<file path="config.mk">
export PLATFORM = asap7
export DESIGN_NAME = mf_eval_ctrl
export DESIGN_NICKNAME = d
export VERILOG_FILES = /design/src/rtl/fuzzy_pkg.sv /design/src/rtl/mf_eval_ctrl_trap.sv /design/src/rtl/mf_eval_ctrl.sv
export SDC_FILE = /design/constraint.sdc
export NUM_CORES = 1
export LEC_CHECK = 0
export BUFFER_PORTS_ARGS = -buffer_cell BUFx2_ASAP7_75t_R
export CAP_MARGIN = 15
export CORE_MARGIN = 1
export CORE_UTILIZATION = 55
export CORNER = TC
export DETAILED_ROUTE_END_ITERATION = 10
export GPL_TIMING_DRIVEN = 0
export PLACE_DENSITY = 0.75
export SYNTH_ARGS = -nofsm -noshare
export SYNTH_HDL_FRONTEND = slang
export SYNTH_SLANG_ARGS = --single-unit
</file>
<file path="constraint.sdc">
# times in ps, capacitances in fF
create_clock -name clk -period 9430 [get_ports clk]
set_input_delay 943 -clock clk [delete_from_list [all_inputs] [get_ports clk]]
set_output_delay 943 -clock clk [all_outputs]
set_load 2 [all_outputs]
</file>
<file path="src/rtl/fuzzy_pkg.sv">
// Shared types for the fuzzy membership-function evaluator: slot parameters,
// controller states and the parameter ordering rule.
package fuzzy_pkg;

    localparam int DEF_NUM_IN = 2;
    localparam int DEF_NUM_MF = 3;

    // Trapezoid corners, signed Q7.0, a in the most significant byte.
    typedef struct packed {
        logic [7:0] a;
        logic [7:0] b;
        logic [7:0] c;
        logic [7:0] d;
    } mf_param_t;

    typedef enum logic [1:0] {
        IDLE = 2'd0,
        EVAL = 2'd1,
        DONE = 2'd2
    } state_e;

    function automatic logic mf_ordered(input mf_param_t p);
        return ($signed(p.a) <= $signed(p.b)) &&
               ($signed(p.b) <= $signed(p.c)) &&
               ($signed(p.c) <= $signed(p.d));
    endfunction

endpackage

</file>
<file path="src/rtl/mf_eval_ctrl_trap.sv">
// Combinational trapezoid membership evaluator: Q7.0 input and corners in,
// Q1.15 degree out (0 outside (a,d), 0x7FFF on the [b,c] plateau).
module mf_eval_ctrl_trap
    import fuzzy_pkg::*;
(
    input  logic [7:0]  x_i,
    input  mf_param_t   p_i,
    output logic [15:0] mu_o
);

    localparam logic [15:0] MU_ONE = 16'h7FFF;

    logic signed [8:0] xs, as, bs, cs, ds;
    logic [8:0]        num, den;
    logic [15:0]       ratio;
    logic              use_ratio, full;

    assign xs = {x_i[7], x_i};
    assign as = {p_i.a[7], p_i.a};
    assign bs = {p_i.b[7], p_i.b};
    assign cs = {p_i.c[7], p_i.c};
    assign ds = {p_i.d[7], p_i.d};

    // Open interval (a,d) so an all-zero slot yields 0 for every x.
    always_comb begin
        num       = '0;
        den       = 9'd1;
        use_ratio = 1'b0;
        full      = 1'b0;
        if ((xs > as) && (xs < ds)) begin
            if (xs < bs) begin
                num       = 9'(xs - as);
                den       = 9'(bs - as);
                use_ratio = 1'b1;
            end else if (xs > cs) begin
                num       = 9'(ds - xs);
                den       = 9'(ds - cs);
                use_ratio = 1'b1;
            end else begin
                full = 1'b1;
            end
        end
    end

    // num < den on the slopes, so the quotient always fits in 15 bits.
    assign ratio = 16'({num, 15'b0} / {15'b0, den});
    assign mu_o  = full ? MU_ONE : (use_ratio ? ratio : 16'h0000);

endmodule

</file>
<file path="src/rtl/mf_eval_ctrl.sv">
// Frame controller: latches crisp inputs, walks every MF slot through one
// shared trapezoid evaluator and holds the degrees until the consumer takes them.
module mf_eval_ctrl
    import fuzzy_pkg::*;
#(
    parameter  int NUM_IN = DEF_NUM_IN,
    parameter  int NUM_MF = DEF_NUM_MF,
    localparam int NMF    = NUM_IN * NUM_MF,
    localparam int AW     = (NMF > 1) ? $clog2(NMF) : 1
) (
    input  logic                  clk,
    input  logic                  rst,
    input  logic                  cfg_we,
    input  logic [AW-1:0]         cfg_addr,
    input  logic [31:0]           cfg_data,
    output logic                  cfg_ready,
    output logic                  cfg_err,
    input  logic                  in_valid,
    output logic                  in_ready,
    input  logic [NUM_IN*8-1:0]   x_in,
    output logic                  out_valid,
    input  logic                  out_ready,
    output logic [NMF*16-1:0]     mu_out
);

    // state | meaning
    // IDLE  | accepts config writes and new frames
    // EVAL  | one slot per cycle through the evaluator
    // DONE  | results held with out_valid until out_ready

    state_e               state_q;
    logic [AW-1:0]        k_q;
    logic [NUM_IN*8-1:0]  x_q;
    mf_param_t            params_q [NMF];
    logic [NMF*16-1:0]    mu_q;
    logic                 out_valid_q;
    logic                 cfg_err_q;

    mf_param_t            cur_p;
    logic [7:0]           cur_x;
    logic [15:0]          cur_mu;
    mf_param_t            wr_p;
    logic                 wr_addr_ok;

    always_comb begin
        cur_p = '0;
        cur_x = '0;
        for (int s = 0; s < NMF; s++) begin
            if (k_q == AW'(s)) begin
                cur_p = params_q[s];
                cur_x = x_q[8*(s/NUM_MF) +: 8];
            end
        end
    end

    assign wr_p       = mf_param_t'(cfg_data);
    assign wr_addr_ok = (int'(cfg_addr) < NMF);

    mf_eval_ctrl_trap u_trap (
        .x_i  (cur_x),
        .p_i  (cur_p),
        .mu_o (cur_mu)
    );

    always_ff @(posedge clk) begin
        if (rst) begin
            state_q     <= IDLE;
            k_q         <= '0;
            x_q         <= '0;
            mu_q        <= '0;
            out_valid_q <= 1'b0;
            cfg_err_q   <= 1'b0;
            for (int s = 0; s < NMF; s++) begin
                params_q[s] <= '0;
            end
        end else begin
            cfg_err_q <= 1'b0;
            case (state_q)
                IDLE: begin
                    // A write in the accept cycle lands before slot 0 is read.
                    if (cfg_we) begin
                        if (wr_addr_ok && mf_ordered(wr_p)) begin
                            for (int s = 0; s < NMF; s++) begin
                                if (cfg_addr == AW'(s)) begin
                                    params_q[s] <= wr_p;
                                end
                            end
                        end else begin
                            cfg_err_q <= 1'b1;
                        end
                    end
                    if (in_valid) begin
                        x_q     <= x_in;
                        k_q     <= '0;
                        state_q <= EVAL;
                    end
                end
                EVAL: begin
                    for (int s = 0; s < NMF; s++) begin
                        if (k_q == AW'(s)) begin
                            mu_q[16*s +: 16] <= cur_mu;
                        end
                    end
                    if (k_q == AW'(NMF - 1)) begin
                        k_q         <= '0;
                        state_q     <= DONE;
                        out_valid_q <= 1'b1;
                    end else begin
                        k_q <= k_q + AW'(1);
                    end
                end
                DONE: begin
                    if (out_ready) begin
                        state_q     <= IDLE;
                        out_valid_q <= 1'b0;
                    end
                end
                default: begin
                    state_q     <= IDLE;
                    out_valid_q <= 1'b0;
                end
            endcase
        end
    end

    assign in_ready  = (state_q == IDLE);
    assign cfg_ready = (state_q == IDLE);
    assign out_valid = out_valid_q;
    assign cfg_err   = cfg_err_q;
    assign mu_out    = mu_q;

endmodule

</file>
==> flow_summary.toml, run 1 <==
[global_routing]
grt_overflow = 0
grt_max_degree = 28
grt_pass1_wl_um = 16400
grtUsageTotal_pct = 15.2
grt_pass1_vias = 29000

[clock_network]
cts_setup_buffers = 0
cts_buffers = 16
clkSlewWorstSetupHoldPaths_ps = 19
cts_tree = "built"
ctsHoldBuffers = 0
cts_max_path_buffers = 3
numClockSinks = 305
clk-insertion-delay-late_ps = 89
cts_resized = 0
htreeDepth = 1
root_buffer = "BUFx8"

[floorplanning]
start_util_pct = 55.5
die-area_um2 = 837
io_pins = 156
row_count = 99
core_um2 = 719
chipHeight_um = 28.9
die-width_um = 28.9

[job]
cap_violations = 0

[synth]
synth_area_leaders = "DFFHQNx1 22%, OA21x2 7.4%, OAI21x1 6.9%"
yosys.area.top_type_share_pct = 22.3
synthDistinctLibCells = 58
synth_async_sr_flop_share_pct = 0
ys_seq_area_share_pct = 22.3
synth_area_per_cell_um2 = 0.125
synth_cells = 3197
synth_area_leader_cell = "DFFHQNx1"
ys.flop_type = "DFFHQNx1"
ys_warn_count = 1
synth-seq-cells = 305
syn-cell-area_um2 = 399

[status]
status = "completed"

[timing]
period_share_pct = 42.6
setup_viol = 0
slew_violations = 0
finClkSkew_ps = 10.5
period_needed_ps = 4020
finalHoldViolCount = 0
hold_ws_ps = 65.9
slew_headroom_pct = 57.9
worst_slew_pin_slew_ps = 135
rsz0062_at_grt = "false"
clock.fmax_mhz = 249
fin_setup_tns_ps = 0

[hold_path]
min_path_type = "reg2reg"

[worst_setup_path]
critPathMaxStageDelay_ps = 78
crit_start = "k_q[0]"
r2r_cells = 119
crit_path_end_kind = "flop"
crit_arrival_ps = 4099
endpoint = "mu_out[0]"
path_common_cell = "AO21x1"
cp_data_required_time_ps = 9509
startpoint_type = "flop"
r2r_end = "mu_out[0]"
cpMaxStageDelayCell = "DFFHQNx1"
r2r_slack_ps = 5410
worstReg2RegStart = "k_q[0]"
path_max_fanout = 10
crit_type = "reg2reg"

[final_layout]
n_antenna_cell = 0
drive_gt1_share_pct = 44.1
nets = 3440
syn_to_final_growth_pct = 6.05

[placement]
io_buffer_count = 142
dp_hpwl_um = 8630
globalplace.congestion = 0.628

[detailed_routing]
wl_per_cell_um = 3.04
via_per_inst = 9.18
postRouteAntennaNets = 0
vias = 33200
dr.pass1.iters = 5
drc = 0
drt_iter0_drc = 741
wl_um = 11000
==> synth_stat cells, drive strengths merged (25+ instances only) <==
| master | instances |
|---|---|
| OR3 | 141 |
| AND3 | 114 |
| OA21 | 291 |
| AO32 | 32 |
| AO21 | 242 |
| MAJ | 61 |
| NAND3 | 39 |
| AO211 | 31 |
| AO31 | 26 |
| OAI21 | 237 |
| BUF | 266 |
| AND2 | 152 |
| OA211 | 180 |
| AND4 | 36 |
| NAND2 | 200 |
| XNOR2 | 133 |
| AO221 | 35 |
| OR4 | 46 |
| XOR2 | 27 |
| AOI211 | 25 |
| OA31 | 25 |
| OR2 | 55 |
| INV | 198 |
| NOR2 | 60 |
| DFFHQN | 305 |
| AOI21 | 49 |
==> layout make-up <==
type                    count  area [um2]
clock inverters             3       0.714
inverters                 198        8.75
plain buffers             266        21.4
repair buffers            142        10.4
flip-flops and latches    305        88.9
well taps                 248        7.23
multi-input cells        2427         280
fillers                  3746         296
clock buffers              24        5.61
tie cells                   6       0.262
==> registers in the layout (all words and copies together) (netlist names) <==
name and count:
mu_out 90, state_q 2, cfg_err 1, params_q 192
out_valid 1, x_q 16, k_q 3
==> critical path, delay by kind of cell (launching register included) <==
kind / cells / cell delay (ps)
XOR/XNOR: 6 / 206
buffers and inverters: 21 / 661
AO/OA/AOI/OAI: 50 / 1597
AND/OR/NAND/NOR: 32 / 1059
adder cells (fa/ha/maj): 10 / 365
flip-flops: 1 / 78
==> cell families after synthesis <==
group | synth area share [%]
adder cells (fa/ha/maj) | 3.13
buffers and inverters | 7.56
AND/OR/NAND/NOR | 21.3
AO/OA/AOI/OAI | 39.2
XOR/XNOR | 6.46
flip-flops | 22.3
other | 0.0110
==> cells in the final DEF (no fill, tap or decap), types with 61 or more instances in the layout <==
cell / Yosys / routed
BUFx2: 208 / 355
AND3x1: 112 / 112
MAJx2: 61 / 61
OAI21x1: 237 / 237
AND2x2: 147 / 147
OR3x1: 138 / 138
NAND2x1: 197 / 197
XNOR2x2: 126 / 126
INVx1: 194 / 194
AO21x1: 238 / 238
DFFHQNx1: 305 / 305
OA211x2: 180 / 180
OA21x2: 291 / 291
==> through the flow <==
stage               area (um2)  std cells  setup WS (ps)  util, %
floorplan                  399       3202           5812        -
global placement           417       3592           5494     57.9
detailed placement         417       3592           5476     57.9
CTS                        423       3619           5459     58.8
global route               423       3619           5323     58.8
finish                     423       3619           5410     58.8
==> per-layer routing <==
layer	part of all wire, %	vias up	wire (um)	global-route usage (%)
M1	-	11900	-	-
M2	34	18300	3740	35.1
M3	51	2730	5610	33.3
M4	13	257	1410	2.89
M5	2.1	2	230	1.85
M6	0	0	0	0
M7	0	-	0	0
==> worst min-delay path by stage <==
stage / to / start / cells after the start
2_1_floorplan: params_q[3][2] / params_q[3][2] / 2
3_3_place_gp: params_q[0][14] / params_q[0][14] / 2
3_5_place_dp: params_q[0][14] / params_q[0][14] / 2
4_1_cts: params_q[0][14] / params_q[0][14] / 2
5_1_grt: params_q[0][14] / params_q[0][14] / 2
6_report: params_q[0][7] / params_q[0][7] / 2
Power of run 1 is left out: the tool's default activity adds up to more than one toggle a clock period on the data nets, which glitch-free logic cannot reach.
==> run 2, diff against run 1 <==
Settings changed: ABC_AREA from default to 1, PLACE_DENSITY 0.75 to 0.77.
Clock period 9430 ps to 3520 ps, I/O delays scaled along.
==> run 2 against run 1 <==
Via count rose by 6.7%. Synthesized area is 18% higher. Global-route usage down 1.8 points. Cell count grew 28%. Sequential share of layout area shrank 3.5 points. First-iteration DRC count shrank 16%. Final area is 20% higher. Core utilization up 0.79 points. Register-to-register slack worse by 5300 ps. Count of clock-buffer cells in the layout unchanged. Flip-flop and latch count unchanged. Critical path type unchanged.
==> flow_summary.toml, run 2 <==
[worst_setup_path]
path_max_fanout = 10
startpoint_type = "flop"
cp_data_required_time_ps = 3597
crit_arrival_ps = 3476
cpMaxStageDelayCell = "DFFHQNx1"
r2r_end = "mu_out[48]"
r2r_cells = 138
worstReg2RegStart = "k_q[2]"
r2r_slack_ps = 121
crit_path_end_kind = "flop"
critPathMaxStageDelay_ps = 66
crit_type = "reg2reg"

[clock_network]
cts_buffers = 18
cts_tree = "built"
root_buffer = "BUFx8"
numClockSinks = 305
cts_max_path_buffers = 3
clk-insertion-delay-late_ps = 95
clkSlewWorstSetupHoldPaths_ps = 18
htreeDepth = 1

[synth]
ys_warn_count = 1
ys_seq_area_share_pct = 18.9
synth_area_per_cell_um2 = 0.116
synth_area_leader_cell = "DFFHQNx1"
synthDistinctLibCells = 52
synth_area_leaders = "DFFHQNx1 19%, AOI21x1 12%, OAI21x1 10%"
synth-seq-cells = 305
synth_async_sr_flop_share_pct = 0
synth_common_cells = "601 x INVx1, 509 x NAND2x1, 490 x NOR2x1, 476 x AOI21x1, 405 x OAI21x1"
syn-cell-area_um2 = 472
ys.flop_type = "DFFHQNx1"
yosysMostFrequentCell = "INVx1"
yosys.area.top_type_share_pct = 18.9
synth_cells = 4071

[hold_path]
hold_path_end = "params_q[1][26]"
hold_depth = 2
worstHoldStart = "params_q[1][26]"
min_path_type = "reg2reg"

[final_layout]
largest_reg_flops = 192
regMostFlops = "params_q"
syn_to_final_growth_pct = 7.71
seq_area_um2 = 88.9
fillers = 4598
layout_commonest_cell = "INVx1"
mostFrequentLayoutCells = "599 x INVx1, 498 x NAND2x1, 484 x NOR2x1"
finalNonFillerCells = 4621
multiInputGateArea_um2 = 326
nets = 4416
drive_gt1_share_pct = 21.0
n_antenna_cell = 0
post-route-cell-area_um2 = 508

[placement]
globalplace.congestion = 0.613
io_buffer_count = 138
dp_hpwl_um = 8990
placed_area_um2 = 490
dp_cells = 4485

[detailed_routing]
drc = 0
vias = 35400
via_per_inst = 7.67
dr.pass1.iters = 4
wl_per_cell_um = 2.40
drt_iter0_drc = 625
postRouteAntennaNets = 0
wl_um = 11100

[timing]
slew_violations = 0
finClkSkew_ps = 11.0
worst_slew_pin_slew_ps = 114
period_needed_ps = 3399
finalHoldViolCount = 0
setup_viol = 0
clock.fmax_mhz = 294
period_share_pct = 96.6
slew_headroom_pct = 64.4

[global_routing]
grt_max_degree = 27
grt_pass1_vias = 31600
grt_pass1_wl_um = 16800
grt_overflow = 0
grtUsageTotal_pct = 13.4

[floorplanning]
io_pins = 156
start_util_pct = 55.4
die-width_um = 31.3
chipHeight_um = 31.3
row_count = 108
die-area_um2 = 978
core_um2 = 852

[job]
cap_violations = 0

[status]
status = "completed"
run 2: changes by cell type after synthesis, sizes merged, moves of 116 or more:
cell,previous run,this run
AOI21,49,476
INV,198,645
NAND2,200,584
NOR2,60,555
OA21,291,18
OA211,180,8
OAI21,237,405
OR3,141,10
XNOR2,133,17
run 2: area by class of cell:
cell class	instances	area share, %
buffer	206	5.53
multi-input combinational	2914	64.3
inverter	645	5.73
tap	271	1.56
tie	6	0.0517
clock inverter	8	0.261
timing repair buffer	242	3.91
sequential	305	17.5
clock buffer	24	1.17
run 2: layer usage:
metal	routed length [um]	track usage, %	up-vias	share of wire [%]
M6	3	0	0	0.027
M2	3830	29.7	19600	35
M7	0	0	-	0
M1	-	-	13800	-
M3	5990	30.7	1852	54
M4	961	1.61	214	8.7
M5	297	2.20	4	2.7
run 2: worst max-delay path, delay by kind of cell (launching register included):
family | cells | cell delay (ps)
compound gates | 40 | 931
xor+xnor | 2 | 94
fa+ha+maj | 5 | 171
buf+inv | 32 | 819
flops | 1 | 66
simple gates | 59 | 1227
run 2: worst max-delay path by stage:
stage	from	endpoint	slack (ps)	cells after the start
floorplan	k_q[2]	mu_out[48]	208	133
global placement	k_q[2]	mu_out[64]	-146	131
detailed placement	k_q[2]	mu_out[48]	-181	126
CTS	k_q[2]	mu_out[48]	0.6	138
global route	k_q[2]	mu_out[48]	-5	140
finish	k_q[2]	mu_out[48]	121	138
run 2: what timing repair did:
item / in CTS / in global routing
hold buffers: 0 / 0
endpoints found under the setup margin: 12 / 12
setup buffers: 28 / 75
gates cloned: 0 / 1
pin swaps: 15 / 36
resized for setup: 3 / 21
run 2: stage by stage:
step / setup TNS, ps / setup slack, ps / hold slack, ps / utilization (%)
finish: 0 / 121 / 62.9 / 59.6
global route: -22.2 / -5.44 / 64.4 / 59.6
CTS: 0 / 0.637 / 62.4 / 58.7
detailed placement: -1611 / -181 / 62.4 / 57.5
global placement: -1216 / -146 / 61.6 / 57.5
floorplan: 0 / 208 / 60.9 / -
run 2: logic make-up (layout without fill, tap and decap cells):
kind of cell | after synthesis | after routing | share of synthesized area [%]
adder cells (fa/ha/maj) | 34 | 34 | 1.29
flip-flops | 305 | 305 | 18.9
buffers and inverters | 851 | 1125 | 12.1
XOR/XNOR | 126 | 126 | 4.29
AO/OA/AOI/OAI | 1307 | 1307 | 31.5
AND/OR/NAND/NOR | 1447 | 1447 | 31.9
other | 1 | 6 | 0.00928
Power of run 2 is left out for the same reason.
==> run 3, diff against run 2 <==
Settings changed: PLACE_DENSITY 0.77 to 0.75.
Clock period 3520 ps to 4190 ps, I/O delays scaled along.
==> run 3 against run 2 <==
Final area shrank 2.0%. Maximum frequency shrank 9.5%. Cell count shrank 2.3%. Setup slack gained 310 ps. Non-clock buffer count shrank 104. Critical endpoint is now mu_out[16].
==> flow_summary.toml, run 3 (same netlist as run 2, synthesis figures left out) <==
[status]
status = "completed"

[placement]
io_buffer_count = 138
globalplace.congestion = 0.622
dp_hpwl_um = 9180

[job]
cap_violations = 0

[final_layout]
largest_reg_flops = 192
drive_gt1_share_pct = 18.7
syn_to_final_growth_pct = 5.59
fillers = 4741
multiInputGateArea_um2 = 325
nets = 4312
layout_commonest_cell = "INVx1"
mostFrequentLayoutCells = "601 x INVx1, 509 x NAND2x1, 490 x NOR2x1"
n_antenna_cell = 0
seq_area_um2 = 88.9
regMostFlops = "params_q"

[hold_path]
min_path_type = "reg2reg"
hold_depth = 2

[detailed_routing]
wl_m2_um = 3990
dr.pass1.iters = 4
vias = 34900
wl_per_cell_um = 2.48
wl_m4_um = 936
wl_um = 11200
wl_m3_um = 6000
via_per_inst = 7.72
postRouteAntennaNets = 0
drt_iter0_drc = 479
drc = 0

[worst_setup_path]
crit_type = "reg2reg"
cpMaxStageDelayCell = "FAx1"
critPathMaxStageDelay_ps = 72
cp_data_required_time_ps = 4263
path_common_cell = "OAI21x1"
startpoint_type = "flop"
r2r_cells = 131
path_max_fanout = 10
crit_arrival_ps = 3830
crit_path_end_kind = "flop"

[clock_network]
clk-insertion-delay-late_ps = 93
cts_setup_buffers = 0
clkSlewWorstSetupHoldPaths_ps = 19
cts_buffers = 18
cts_resized = 0
ctsHoldBuffers = 0
htreeDepth = 1
root_buffer = "BUFx8"
cts_tree = "built"
numClockSinks = 305
cts_max_path_buffers = 3

[global_routing]
grt_max_degree = 25
grt_pass1_vias = 31300
grt_overflow = 0
grt_pass1_wl_um = 17000
grtUsageTotal_pct = 13.6

[floorplanning]
die-area_um2 = 978
chipHeight_um = 31.3
core_um2 = 852
row_count = 108
start_util_pct = 55.4
io_pins = 156
die-width_um = 31.3

[timing]
slew_violations = 0
setup_viol = 0
clock.fmax_mhz = 266
finClkSkew_ps = 9.25
period_needed_ps = 3756
finalHoldViolCount = 0
worst_slew_pin_slew_ps = 137
rsz0062_at_grt = "false"
period_share_pct = 89.7
fin_setup_tns_ps = 0
hold_ws_ps = 63.0
slew_headroom_pct = 57.2
[run 3: final cells by class]
type	count	share of cell area (%)
Buffer	206	5.64
Clock buffer	27	1.44
Clock inverter	5	0.208
Inverter	645	5.83
Multi-Input combinational cell	2914	65.4
Sequential cell	305	17.9
Tap cell	271	1.59
Tie cell	6	0.0527
Timing Repair Buffer	138	2.02
[run 3: routing by layer]
layer  global-route usage, %  share of wire, %
M6                         0             0.027
M2                      30.5                36
M7                         0                 0
M4                      1.89               8.4
M5                      1.85               2.4
M3                      31.0                54
[run 3: path summary, 6_finish.rpt]
check                 startpoint              to  slack, ps
setup / recovery          k_q[2]      mu_out[16]        434
hold / removal    params_q[1][0]  params_q[1][0]         63
setup reg to reg          k_q[2]      mu_out[16]        434
hold reg to reg   params_q[1][0]  params_q[1][0]         63
[run 3: worst max-delay path: cells and delay by family, from the launching register on]
kind / cells / cell delay (ps)
AO/OA/AOI/OAI: 43 / 1183
buffers and inverters: 27 / 767
adder cells (fa/ha/maj): 5 / 215
flip-flops: 1 / 61
XOR/XNOR: 2 / 98
AND/OR/NAND/NOR: 54 / 1310
[run 3: metrics by stage]
step           utilization [%]  area (um2)  worst slack (ps)  std cells
3_3_place_gp              57.5         490               499       4485
3_5_place_dp              57.5         490               476       4485
4_1_cts                   58.4         498               466       4517
2_1_floorplan                -         472               878       4076
6_report                  58.4         498               434       4517
5_1_grt                   58.4         498               276       4517
Power of run 3 is left out for the same reason.
